===== src/rtl/l2_spi_tx_ctrl_pkg.sv =====
// Shared definitions for the SPI mode-0 transmit controller.
// State encodings, divider floor, zero-length rule and the byte bit-reverse helper.
package l2_spi_tx_ctrl_pkg;

    typedef enum logic [2:0] {
        ST_IDLE  = 3'd0,
        ST_SETUP = 3'd1,
        ST_LOAD  = 3'd2,
        ST_SHIFT = 3'd3,
        ST_HOLD  = 3'd4
    } state_t;

    localparam int         CLK_DIV_MIN    = 2;
    // A zero length field encodes a full 256-byte frame.
    localparam logic [8:0] LEN_ZERO_BYTES = 9'd256;

    function automatic logic [7:0] bit_rev8(input logic [7:0] d);
        logic [7:0] r;
        for (int i = 0; i < 8; i++) r[i] = d[7-i];
        return r;
    endfunction

endpackage


===== src/rtl/l2_spi_tx_ctrl_if.sv =====
// Byte source and serializer-side signals of the SPI transmit controller.
// master = byte/command source side, slave = the controller.
interface l2_spi_tx_ctrl_if;
    logic       i_start;
    logic [7:0] i_len;
    logic       i_abort;
    logic [7:0] i_byte;
    logic       i_byte_valid;
    logic       o_byte_ready;
    logic       o_cs_n;
    logic       o_sclk;
    logic       o_work_en;
    logic       o_work_pulse;
    logic [7:0] o_byte;
    logic       o_busy;
    logic       o_done;

    modport master (
        output i_start, i_len, i_abort, i_byte, i_byte_valid,
        input  o_byte_ready, o_cs_n, o_sclk, o_work_en, o_work_pulse, o_byte, o_busy, o_done
    );

    modport slave (
        input  i_start, i_len, i_abort, i_byte, i_byte_valid,
        output o_byte_ready, o_cs_n, o_sclk, o_work_en, o_work_pulse, o_byte, o_busy, o_done
    );
endinterface


===== src/rtl/l2_spi_tx_ctrl_half_tick.sv =====
// Half-period timer: tick is high on the last cycle of each DIV-cycle window.
// Reload on clr or tick, so the window restarts on every state entry.
module spi_half_tick #(
    parameter int DIV = 4
) (
    input  logic clk,
    input  logic rst_n,
    input  logic clr,
    output logic tick
);
    logic [7:0] cnt_q;

    assign tick = (cnt_q == 8'd0);

    always_ff @(posedge clk or negedge rst_n) begin
        if (!rst_n)
            cnt_q <= 8'(DIV - 1);
        else if (clr || tick)
            cnt_q <= 8'(DIV - 1);
        else
            cnt_q <= cnt_q - 8'd1;
    end
endmodule


===== src/rtl/l2_spi_tx_ctrl.sv =====
// SPI mode-0 transmit controller: frames bytes, drives CS/SCLK and paces an 8-to-1 serializer.
// All outputs registered; byte source is stalled via o_byte_ready, which is only high in LOAD.
module l2_spi_tx_ctrl
    import l2_spi_tx_ctrl_pkg::*;
#(
    parameter int CLK_DIV   = 4,
    parameter bit MSB_FIRST = 1'b0
) (
    input  logic             clk,
    input  logic             rst_n,
    l2_spi_tx_ctrl_if.slave  bus
);
    localparam int DIV = (CLK_DIV < CLK_DIV_MIN) ? CLK_DIV_MIN : CLK_DIV;

    state_t     state_q, state_d;
    logic [8:0] rem_q, rem_d;
    logic [2:0] bit_q, bit_d;
    logic       phase_q, phase_d;
    logic [7:0] byte_q, byte_d;
    logic       cs_n_q, cs_n_d;
    logic       sclk_q, sclk_d;
    logic       work_en_q, work_en_d;
    logic       pulse_q, pulse_d;
    logic       rdy_q, rdy_d;
    logic       busy_q, busy_d;
    logic       done_q, done_d;
    logic       tick, tick_clr, hs;

    spi_half_tick #(.DIV(DIV)) u_half_tick (
        .clk   (clk),
        .rst_n (rst_n),
        .clr   (tick_clr),
        .tick  (tick)
    );

    always_ff @(posedge clk or negedge rst_n) begin
        if (!rst_n) begin
            state_q   <= ST_IDLE;
            rem_q     <= 9'd0;
            bit_q     <= 3'd0;
            phase_q   <= 1'b0;
            byte_q    <= 8'd0;
            cs_n_q    <= 1'b1;
            sclk_q    <= 1'b0;
            work_en_q <= 1'b0;
            pulse_q   <= 1'b0;
            rdy_q     <= 1'b0;
            busy_q    <= 1'b0;
            done_q    <= 1'b0;
        end else begin
            state_q   <= state_d;
            rem_q     <= rem_d;
            bit_q     <= bit_d;
            phase_q   <= phase_d;
            byte_q    <= byte_d;
            cs_n_q    <= cs_n_d;
            sclk_q    <= sclk_d;
            work_en_q <= work_en_d;
            pulse_q   <= pulse_d;
            rdy_q     <= rdy_d;
            busy_q    <= busy_d;
            done_q    <= done_d;
        end
    end

    always_comb begin
        state_d = state_q;
        rem_d   = rem_q;
        bit_d   = bit_q;
        phase_d = phase_q;
        byte_d  = byte_q;
        pulse_d = 1'b0;
        done_d  = 1'b0;
        // rdy_q mirrors "state is LOAD", so this is the accepted-byte strobe.
        hs      = bus.i_byte_valid & rdy_q;

        if (state_q != ST_IDLE && bus.i_abort) begin
            state_d = ST_IDLE;
        end else begin
            case (state_q)
                ST_IDLE: begin
                    if (bus.i_start) begin
                        rem_d   = (bus.i_len == 8'd0) ? LEN_ZERO_BYTES : {1'b0, bus.i_len};
                        state_d = ST_SETUP;
                    end
                end
                ST_SETUP: begin
                    if (tick) state_d = ST_LOAD;
                end
                ST_LOAD: begin
                    if (hs) begin
                        byte_d  = MSB_FIRST ? bit_rev8(bus.i_byte) : bus.i_byte;
                        rem_d   = rem_q - 9'd1;
                        bit_d   = 3'd0;
                        phase_d = 1'b0;
                        pulse_d = 1'b1;
                        state_d = ST_SHIFT;
                    end
                end
                ST_SHIFT: begin
                    if (tick) begin
                        if (!phase_q) begin
                            phase_d = 1'b1;
                        end else begin
                            // Falling SCLK edge: next bit starts, or the byte is finished.
                            phase_d = 1'b0;
                            bit_d   = bit_q + 3'd1;
                            if (bit_q == 3'd7)
                                state_d = (rem_q != 9'd0) ? ST_LOAD : ST_HOLD;
                            else
                                pulse_d = 1'b1;
                        end
                    end
                end
                ST_HOLD: begin
                    if (tick) begin
                        state_d = ST_IDLE;
                        done_d  = 1'b1;
                    end
                end
                default: state_d = ST_IDLE;
            endcase
        end

        tick_clr  = (state_d != state_q);
        cs_n_d    = (state_d == ST_IDLE);
        work_en_d = (state_d != ST_IDLE);
        busy_d    = (state_d != ST_IDLE);
        rdy_d     = (state_d == ST_LOAD);
        sclk_d    = (state_d == ST_SHIFT) && phase_d;
    end

    assign bus.o_byte_ready = rdy_q;
    assign bus.o_cs_n       = cs_n_q;
    assign bus.o_sclk       = sclk_q;
    assign bus.o_work_en    = work_en_q;
    assign bus.o_work_pulse = pulse_q;
    assign bus.o_byte       = byte_q;
    assign bus.o_busy       = busy_q;
    assign bus.o_done       = done_q;

endmodule


===== src/flat_wrapper.sv =====
// flat-port wrapper written by rule: the top's interface ports become plain ports
module l2_spi_tx_ctrl_flat import l2_spi_tx_ctrl_pkg::*;
#(
    parameter int CLK_DIV   = 4,
    parameter bit MSB_FIRST = 1'b0
)
  (clk, rst_n, bus_i_start, bus_i_len, bus_i_abort, bus_i_byte, bus_i_byte_valid, bus_o_byte_ready, bus_o_cs_n, bus_o_sclk, bus_o_work_en, bus_o_work_pulse, bus_o_byte, bus_o_busy, bus_o_done);
  l2_spi_tx_ctrl_if bus_i ();
  input  logic clk;
  input  logic rst_n;
  input wire logic [$bits(bus_i.i_start)-1:0] bus_i_start;
  input wire logic [$bits(bus_i.i_len)-1:0] bus_i_len;
  input wire logic [$bits(bus_i.i_abort)-1:0] bus_i_abort;
  input wire logic [$bits(bus_i.i_byte)-1:0] bus_i_byte;
  input wire logic [$bits(bus_i.i_byte_valid)-1:0] bus_i_byte_valid;
  output wire logic [$bits(bus_i.o_byte_ready)-1:0] bus_o_byte_ready;
  output wire logic [$bits(bus_i.o_cs_n)-1:0] bus_o_cs_n;
  output wire logic [$bits(bus_i.o_sclk)-1:0] bus_o_sclk;
  output wire logic [$bits(bus_i.o_work_en)-1:0] bus_o_work_en;
  output wire logic [$bits(bus_i.o_work_pulse)-1:0] bus_o_work_pulse;
  output wire logic [$bits(bus_i.o_byte)-1:0] bus_o_byte;
  output wire logic [$bits(bus_i.o_busy)-1:0] bus_o_busy;
  output wire logic [$bits(bus_i.o_done)-1:0] bus_o_done;
  assign bus_i.i_start = bus_i_start;
  assign bus_i.i_len = bus_i_len;
  assign bus_i.i_abort = bus_i_abort;
  assign bus_i.i_byte = bus_i_byte;
  assign bus_i.i_byte_valid = bus_i_byte_valid;
  assign bus_o_byte_ready = bus_i.o_byte_ready;
  assign bus_o_cs_n = bus_i.o_cs_n;
  assign bus_o_sclk = bus_i.o_sclk;
  assign bus_o_work_en = bus_i.o_work_en;
  assign bus_o_work_pulse = bus_i.o_work_pulse;
  assign bus_o_byte = bus_i.o_byte;
  assign bus_o_busy = bus_i.o_busy;
  assign bus_o_done = bus_i.o_done;
  l2_spi_tx_ctrl #(.CLK_DIV(CLK_DIV), .MSB_FIRST(MSB_FIRST)) u_core (.clk(clk), .rst_n(rst_n), .bus(bus_i));
endmodule

===== config.mk =====
export PLATFORM = ihp-sg13g2
export DESIGN_NAME = l2_spi_tx_ctrl_flat
export DESIGN_NICKNAME = d
export VERILOG_FILES = /design/src/rtl/l2_spi_tx_ctrl_pkg.sv /design/src/rtl/l2_spi_tx_ctrl_if.sv /design/src/rtl/l2_spi_tx_ctrl_half_tick.sv /design/src/rtl/l2_spi_tx_ctrl.sv /design/src/flat_wrapper.sv
export SDC_FILE = /design/constraint.sdc
export NUM_CORES = 1
export LEC_CHECK = 0
export BUFFER_PORTS_ARGS = -buffer_cell sg13g2_buf_2
export CAP_MARGIN = 10
export CORE_ASPECT_RATIO = 1.5
export CORE_MARGIN = 20
export CORE_UTILIZATION = 35
export DETAILED_ROUTE_END_ITERATION = 10
export HOLD_SLACK_MARGIN = 0.1
export PLACE_DENSITY_LB_ADDON = 0.08
export SLEW_MARGIN = 20
export SYNTH_ARGS = -nofsm -noshare
export SYNTH_HDL_FRONTEND = slang
export SYNTH_SLANG_ARGS = --single-unit

===== constraint.sdc =====
create_clock -name clk -period 3.19 [get_ports clk]
set_input_delay 0.1595 -clock clk [delete_from_list [all_inputs] [get_ports clk]]
set_output_delay 0.1595 -clock clk [all_outputs]
set_load 0.01 [all_outputs]

==> results.cfg, run 1 <==
[status]
outcome = complete, no violations

[timing]
tightestPinTransition_ns = 0.458
finalClockSkew_ns = 0.00458
relSlewSlack_pct = 81.7
finalHoldViolCount = 0
min_period_ns = 1.45
drv_fanout = 0
finalSetupViolCount = 0
maxSlewViolCount = 0
timing.hold.ws_ns = 0.122
max_freq_ghz = 0.689
rsz0062_at_grt = no
fin_crit_sh_pct = 45.5
setup_tns_ns = 0

[routing]
viasPerCell = 6.26
first_iter_violations = 67
totalWireLength_mm = 6.58
detail-route-antenna-nets = 0
metal3_length_mm = 2.19
wl_metal4_um = 241
post_drt_wl_per_cell_um = 26.8
wl_metal2_mm = 4.15
drtPass1Iterations = 4
drc_errors = 0
vias = 1533

[clocking]
clk_latency_ns = 0.23
htreeDepth = 3
clk_path_buf_depth = 2
path_clk_slew_ns = 0.04
ctsRootBufferMaster = buf_4
cts_setup_buffers = 0
cts_tree = done
numCtsBuffers = 9
clock_sinks = 38

[finish]
area_growth_pct = 13.4
fin_nets = 266
drive_above_1_share_pct = 20.4
antenna_cells = 0

[die]
rows = 31
io_pins = 36
tap_cells = 0
initial_core_util_pct = 36.7
die_h_um = 162
dieArea_um2 = 19700
die_w_um = 121
coreArea_um2 = 9510

[hold_path]
hold_path_class = in -> reg
hold_depth = 2

[grt]
grtUsageTotal_pct = 4.91
grt-ovfl-total = 0
antenna_found_initial = 0
grt_pass1_wl_mm = 10.2
grt_max_degree = 9
grt_pass1_vias = 1583

[flow_run]
drv_cap = 0

[yosys]
synth.cell_area_um2 = 3490
syn_nets = 215
yosysWarnings = 1
syn_avg_cell_area_um2 = 18.0
synth_cell_types = 30
synth_xor_area_share_pct = 2.08
synth_comb_area_leader = simple AND/OR/NAND/NOR gates
ys_ff_latch = 38
muxShareOfSynthArea_pct = 5.73
synth_compound_area_share_pct = 13.1
netlist_instances = 194
yosys.area_share.simple_pct = 20.6
yosysSeqAreaShare_pct = 53.4

[worst_setup_path]
cp-start-kind = flop
path_max_fanout = 8
arrival_ns = 1.57
worstSetupPathType = reg -> reg
worstPathRequired_ns = 3.31
end_kind = flop
rr_worst_depth = 7

[pwr]
power_density_nw_per_um2 = 340
irDropWorstVdd_v = 0.00201
power.leakage_uw = 0.360

[placement]
dpl.hpwl_mm = 5.21
gp_congestion = 0.461
port_buffers = 35
## repair_timing
item	CTS	global route
resized for setup	0	0
hold endpoints to repair	1	1
hold buffers	1	1
## cell usage in the layout, fill, tap and decap left out, types with 5 or more instances in the layout
master,Yosys,routed
a21o_1,5,5
a21oi_1,13,13
a22oi_1,5,5
buf_1,3,12
buf_2,5,35
buf_4,0,9
dfrbpq_1,38,38
inv_1,12,14
mux2_1,11,11
nand2_1,8,8
nand2b_1,7,7
nand3_1,10,10
nor2_1,17,17
nor3_1,6,6
nor4_1,5,5
o21ai_1,21,21
## Yosys cell counts, drive strengths merged
cell type,n,area [µm²]
and2,2,18.1
dfrbpq,38,1860
nand3b,2,25.4
o21ai,21,191
mux2,11,200
or2,2,18.1
nand2,8,58.1
and3,1,12.7
a21o,5,63.5
nor2,17,123
buf,9,112
nand4,1,10.9
a21oi,14,132
nor3,7,70.8
a221oi,1,14.5
a22oi,5,54.2
or4,2,29.0
nor2b,2,18.1
xor2,4,58.1
nand3,10,90.7
nand2b,7,63.5
inv,12,65.3
or3,3,38.1
xnor2,1,14.5
nor4,9,142
## critical path: stages (launching register included)
cell	delay (ns)
dfrbpq_1	0.21
buf_1	0.14
nand2b_1	0.13
a221oi_1	0.41
buf_1	0.24
o21ai_1	0.07
a22oi_1	0.10
inv_1	0.04
## flip-flops by register name, summed over array words and instances (netlist names)
register / cells
u_core.rem_q: 9
u_core.bus.o_byte: 8
u_core.u_half_tick.cnt_q: 8
u_core.bit_q: 3
u_core.state_q: 3
u_core.bus.o_byte_ready: 1
u_core.bus.o_cs_n: 1
u_core.bus.o_done: 1
u_core.bus.o_sclk: 1
u_core.bus.o_work_en: 1
u_core.bus.o_work_pulse: 1
u_core.phase_q: 1
## kinds of logic (layout without fill, tap and decap cells)
logic type / Yosys count / after routing
AND/OR/NAND/NOR: 73 / 73
AO/OA/AOI/OAI: 46 / 46
flip-flops: 38 / 38
buffers and inverters: 21 / 72
multiplexers: 11 / 11
XOR/XNOR: 5 / 5
## stage by stage
step	power, µW	area [µm²]	util, %	std cells	worst slack [ns]
finish	1340	3950	41.6	245	1.74
global route	1410	3950	41.6	245	1.64
CTS	1350	3940	41.4	244	1.76
detailed placement	1130	3780	39.7	232	1.76
global placement	1130	3780	39.7	232	1.83
floorplan	1050	3490	-	194	2.12
## cell type report
cell class | instances | area (µm²)
Clock inverter | 2 | 10.9
Clock buffer | 9 | 131
Fill cell | 612 | 5550
Timing Repair Buffer | 49 | 437
Inverter | 12 | 65.3
Sequential cell | 38 | 1860
Multi-Input combinational cell | 135 | 1450
## report_power, final
group	internal, µW	switching [µW]
Sequential	796	65.5
Clock	105	109
Combinational	109	157
## worst paths after layout
| kind | endpoint | slack (ns) | start |
|---|---|---|---|
| worst max-delay path | u_core.rem_q[3] | 1.74 | u_core.state_q[1] |
| worst min-delay path | u_core.bus.o_byte[0] | 0.12 | bus_i_byte[0] |
| worst max register to register | u_core.rem_q[3] | 1.74 | u_core.state_q[1] |
| worst min register to register | u_core.u_half_tick.cnt_q[7] | 0.29 | u_core.u_half_tick.cnt_q[7] |
| max in group asynchronous | u_core.rem_q[3] | 2.05 | rst_n |
| min in group asynchronous | u_core.bus.o_byte[7] | 0.46 | rst_n |
## routing by layer
metal	share of wire [%]	vias up	track usage [%]
Metal4	3.7	0	0.451
Metal2	63	693	14.2
Metal1	-	812	-
Metal5	0	-	0
Metal3	33	28	5.95
No activity file was read; power rests on OpenSTA's default activity.
==> run 2: changes to the inputs <==
==> constraint.sdc (replaced) <==
create_clock -name clk -period 1.5 [get_ports clk]
set_input_delay 0.075 -clock clk [delete_from_list [all_inputs] [get_ports clk]]
set_output_delay 0.075 -clock clk [all_outputs]
set_load 0.01 [all_outputs]
==> run 2 against run 1 <==
Net effect:
- cell count rose by 8.2%
- cell area rose by 7.0%
- via count rose by 5.1%
- worst hold slack improved by 0.051 ns
- count of clock-buffer cells in the layout did not move
- sequential cell count did not move
- largest power group unchanged
==> results.cfg, run 2 (synthesis gave the netlist of run 1 again) <==
[worst_setup_path]
path_max_fanout = 6
worstPathRequired_ns = 1.59
cp_top_family = simple AND/OR/NAND/NOR gates
worstSetupPathType = reg -> reg
cp-startpoint = u_core.u_half_tick.cnt_q[0]
rr_worst_depth = 5
cp-start-kind = flop
slowest_stage = nor4_2
end_kind = flop
path_depth = 5
crit_chain = nand3b_1 > nor4_2 > mux2_1 > a21oi_1 > nor3_2
path_buf_inv = 0
max_stage_delay_ns = 0.33
arrival_ns = 1.37
r2r-start = u_core.u_half_tick.cnt_q[0]

[clocking]
cts_tree = done
ctsRootBufferMaster = buf_4
clk_latency_ns = 0.22
clock_sinks = 38
numCtsBuffers = 9
path_clk_slew_ns = 0.04
clk_path_buf_depth = 2
htreeDepth = 3

[finish]
largest_reg_flops = 9
antenna_cells = 0
area_growth_pct = 21.3
fin_nets = 286
design_area_um2 = 4230
layout_commonest_cell = dfrbpq_1
final_cell_mix = dfrbpq_1 (38), buf_2 (37), o21ai_1 (21)
largest_register = u_core.rem_q
filler_cell_count = 592
drive_above_1_share_pct = 19.6

[hold_path]
min_from = bus_i_byte_valid
hold_path_class = in -> reg
hold_depth = 4

[timing]
max_freq_ghz = 0.785
rsz0062_at_grt = no
drv_fanout = 0
tightestPinTransition_ns = 0.370
finalSetupViolCount = 0
relSlewSlack_pct = 85.2
fin_crit_sh_pct = 85.0
maxSlewViolCount = 0
min_period_ns = 1.27
finalClockSkew_ns = 0.00344
setup_tns_ns = 0
finalHoldViolCount = 0

[routing]
drtPass1Iterations = 4
detail-route-antenna-nets = 0
vias = 1611
drc_errors = 0
viasPerCell = 6.08
totalWireLength_mm = 6.69
post_drt_wl_per_cell_um = 25.2
first_iter_violations = 125

[die]
die_w_um = 121
tap_cells = 0
initial_core_util_pct = 36.7
dieArea_um2 = 19700
coreArea_um2 = 9510
die_h_um = 162
io_pins = 36
rows = 31

[grt]
grt_max_degree = 9
antenna_found_initial = 0
grtUsageTotal_pct = 5.04
grt_pass1_wl_mm = 10.5
grt_pass1_vias = 1621
grt-ovfl-total = 0

[placement]
placed_cell_area_um2 = 3820
gp_congestion = 0.462
dpl.hpwl_mm = 5.24
port_buffers = 35

[flow_run]
drv_cap = 0

[status]
outcome = complete, no violations

[pwr]
power_density_nw_per_um2 = 679
irDropWorstVdd_v = 0.00299
power.leakage_uw = 0.347
run 2: changes by cell type in the layout (fill, tap and decap cells not counted):
cell / change
buf_2: +2
dlygate4sd3_1: +14
buf_1: +4
run 2: metal layers:
metal	part of all wire (%)	GRT usage (%)	routed length, µm	vias to the layer above
Metal4	1.7	0	114	0
Metal1	-	-	-	858
Metal5	0	0	0	-
Metal3	34	6.37	2270	28
Metal2	64	14.7	4300	725
run 2: worst register-to-register path, stage by stage, from the launching register on:
cell and delay (ns):
dfrbpq_1 0.22, nand3b_1 0.23, nor4_2 0.33, mux2_1 0.17, a21oi_1 0.12, nor3_2 0.09
run 2: final cells by class:
| class | count | area, µm² | area share, % |
|---|---|---|---|
| clock buffer | 9 | 131 | 3.09 |
| sequential | 38 | 1860 | 44.0 |
| timing repair buffer | 69 | 713 | 16.9 |
| clock inverter | 2 | 10.9 | 0.258 |
| inverter | 12 | 65.3 | 1.55 |
| multi-input combinational | 135 | 1450 | 34.2 |
run 2: where the power goes:
| part | switching [µW] | internal (µW) |
|---|---|---|
| Sequential | 142 | 1690 |
| Combinational | 335 | 262 |
| Clock | 216 | 223 |
run 2: worst paths after layout:
path                                                     to  slack (ns)
max in group asynchronous                   u_core.rem_q[1]        0.63
worst min register to register  u_core.u_half_tick.cnt_q[7]        0.28
min in group asynchronous       u_core.u_half_tick.cnt_q[2]        0.44
worst max register to register            u_core.bus.o_sclk        0.23
worst max-delay path                      u_core.bus.o_sclk        0.23
worst min-delay path                u_core.bus.o_work_pulse        0.17
run 2: timing repair:
| action | in CTS | in global routing |
|---|---|---|
| hold endpoints to repair | 17 | 0 |
| gates resized for setup | 0 | 0 |
| setup buffers | 0 | 0 |
| hold buffers | 16 | 0 |
run 2: through the flow:
stage / power [µW] / hold slack, ns / util, % / cells / setup WS, ns
4_1_cts: 2900 / 0.160 / 44.5 / 265 / 0.212
3_5_place_dp: 2430 / 0.264 / 40.2 / 238 / 0.227
5_1_grt: 3020 / 0.164 / 44.5 / 265 / 0.116
3_3_place_gp: 2410 / 0.264 / 40.2 / 238 / 0.254
6_report: 2870 / 0.173 / 44.5 / 265 / 0.226
2_1_floorplan: 2230 / 0.128 / - / 194 / 0.434
==> run 3: changes to the inputs <==
==> constraint.sdc (replaced) <==
create_clock -name clk -period 1.2 [get_ports clk]
set_input_delay 0.06 -clock clk [delete_from_list [all_inputs] [get_ports clk]]
set_output_delay 0.06 -clock clk [all_outputs]
set_load 0.01 [all_outputs]
==> run 3 against run 2 <==
Net effect:
- non-clock buffer count grew 16
- clock power grew 28%
- power grew 29%
- clock skew grew 0.00066 ns
- sequential share of layout area shrank 2.0 points
- cell count grew 6.0%
- sequential power grew 24%
- cell area grew 5.0%
- via count grew 5.8%
- utilization grew 2.2 points
- fmax grew 11%
- largest cell class unchanged
==> results.cfg, run 3 (synthesis gave the netlist of run 1 again) <==
[worst_setup_path]
end_kind = flop
worstSetupPathType = reg -> reg
worstPathRequired_ns = 1.31
crit_path_end = u_core.bus.o_byte[2]
arrival_ns = 1.25
r2r-end = u_core.bus.o_byte[2]
cp-startpoint = u_core.state_q[0]
path_depth = 4
max_stage_delay_ns = 0.32
path_buf_inv = 2
r2r-start = u_core.state_q[0]
crit_chain = buf_1 > nor4_2 > buf_8 > mux2_1
cp-start-kind = flop
path_max_fanout = 8
cp_top_family = simple AND/OR/NAND/NOR gates
slowest_stage = nor4_2
r2r_slack_ns = 0.06
rr_worst_depth = 4

[routing]
first_iter_violations = 106
metal3_length_mm = 2.28
drc_errors = 0
post_drt_wl_per_cell_um = 24.6
totalWireLength_mm = 6.90
top_layer_used = Metal4
drtPass1Iterations = 4
viasPerCell = 6.07
detail-route-antenna-nets = 0
vias = 1705
wl_metal4_um = 211
wl_metal2_mm = 4.41

[timing]
tightestPinTransition_ns = 0.341
max_freq_ghz = 0.873
finalSetupViolCount = 0
fin_crit_sh_pct = 95.4
min_period_ns = 1.14
maxSlewViolCount = 0
finalHoldViolCount = 0
finalClockSkew_ns = 0.00409
drv_fanout = 0
relSlewSlack_pct = 86.4
setup_tns_ns = 0

[die]
io_pins = 36
die_w_um = 121
rows = 31
coreArea_um2 = 9510
tap_cells = 0
dieArea_um2 = 19700
initial_core_util_pct = 36.7
die_h_um = 162

[clocking]
htreeDepth = 3
clk_latency_ns = 0.22
numCtsBuffers = 9
clock_sinks = 38
path_clk_slew_ns = 0.04
clk_path_buf_depth = 2
ctsRootBufferMaster = buf_4
cts_tree = done

[finish]
area_growth_pct = 27.3
drive_above_1_share_pct = 23.5
layout_commonest_cell = buf_2
multi_input_area_um2 = 1460
largest_register = u_core.rem_q
fin_nets = 302
final_cell_mix = buf_2 (43), dfrbpq_1 (37), o21ai_1 (21), buf_1 (21), nor2_1 (17)
antenna_cells = 0
filler_cell_count = 566
fin_cells = 281
largest_reg_flops = 9
design_area_um2 = 4440
seqCellArea_um2 = 1860

[grt]
grt_max_degree = 9
grt_pass1_wl_mm = 10.9
grt-ovfl-total = 0
grt_pass1_vias = 1719
grtUsageTotal_pct = 5.10
antenna_found_initial = 0

[pwr]
power_density_nw_per_um2 = 835
irDropWorstVdd_v = 0.00644
power.leakage_uw = 0.341

[placement]
port_buffers = 35
dpl.hpwl_mm = 5.36
placed_cell_area_um2 = 3950
gp_congestion = 0.461
placed_cells = 248

[hold_path]
hold_path_class = in -> reg

[flow_run]
drv_cap = 0

[status]
outcome = complete, no violations
## run 3: power by group
part	internal, µW	switching [µW]
clock network	280	284
logic	396	460
registers	2120	167
## run 3: final cells by class
type                            instances  area share (%)
Inverter                               12            1.47
Sequential cell                        38            42.0
Clock inverter                          2           0.245
Multi-Input combinational cell        135            33.0
Timing Repair Buffer                   85            20.4
Clock buffer                            9            2.94
## run 3: stage by stage
stage	util [%]	hold WS, ns	total power (µW)	worst slack, ns
after floorplan	-	0.113	2790	0.134
after global placement	41.6	0.251	3060	0.0228
after detailed placement	41.6	0.252	3080	-0.0412
after CTS	46.0	0.123	3690	0.0208
after global routing	46.7	0.115	3910	-0.0108
final	46.7	0.134	3710	0.0550
## run 3: worst min-delay path by stage
stage | endpoint | from | slack [ns] | cells after the start
floorplan | u_core.state_q[2] | bus_i_abort | 0.11 | 1
global placement | u_core.bus.o_byte[0] | bus_i_byte[0] | 0.25 | 2
detailed placement | u_core.bus.o_byte[1] | bus_i_byte[1] | 0.25 | 2
CTS | u_core.rem_q[5] | bus_i_len[5] | 0.12 | 4
global route | u_core.rem_q[5] | bus_i_len[5] | 0.11 | 4
finish | u_core.rem_q[5] | bus_i_len[5] | 0.13 | 4
## run 3: what timing repair did
| action | in CTS | in global routing |
|---|---|---|
| setup endpoints to repair | 2 | 13 |
| pin swaps | 1 | 3 |
| setup buffers | 2 | 4 |
| hold buffers | 16 | 0 |
| endpoints found under the hold margin | 21 | 0 |
| resized for setup | 0 | 4 |
## run 3: routing by layer
metal   vias to the layer above  GRT usage [%]
Metal4                        0              0
Metal5                        -              0
Metal2                      762           15.2
Metal1                      889              -
Metal3                       54           6.21
## run 3: tightest hold or removal path, delay by kind of cell
kind | cells | cell delay, ns
buf+inv | 2 | 0.09
compound gates | 1 | 0.06
mux | 1 | 0.09
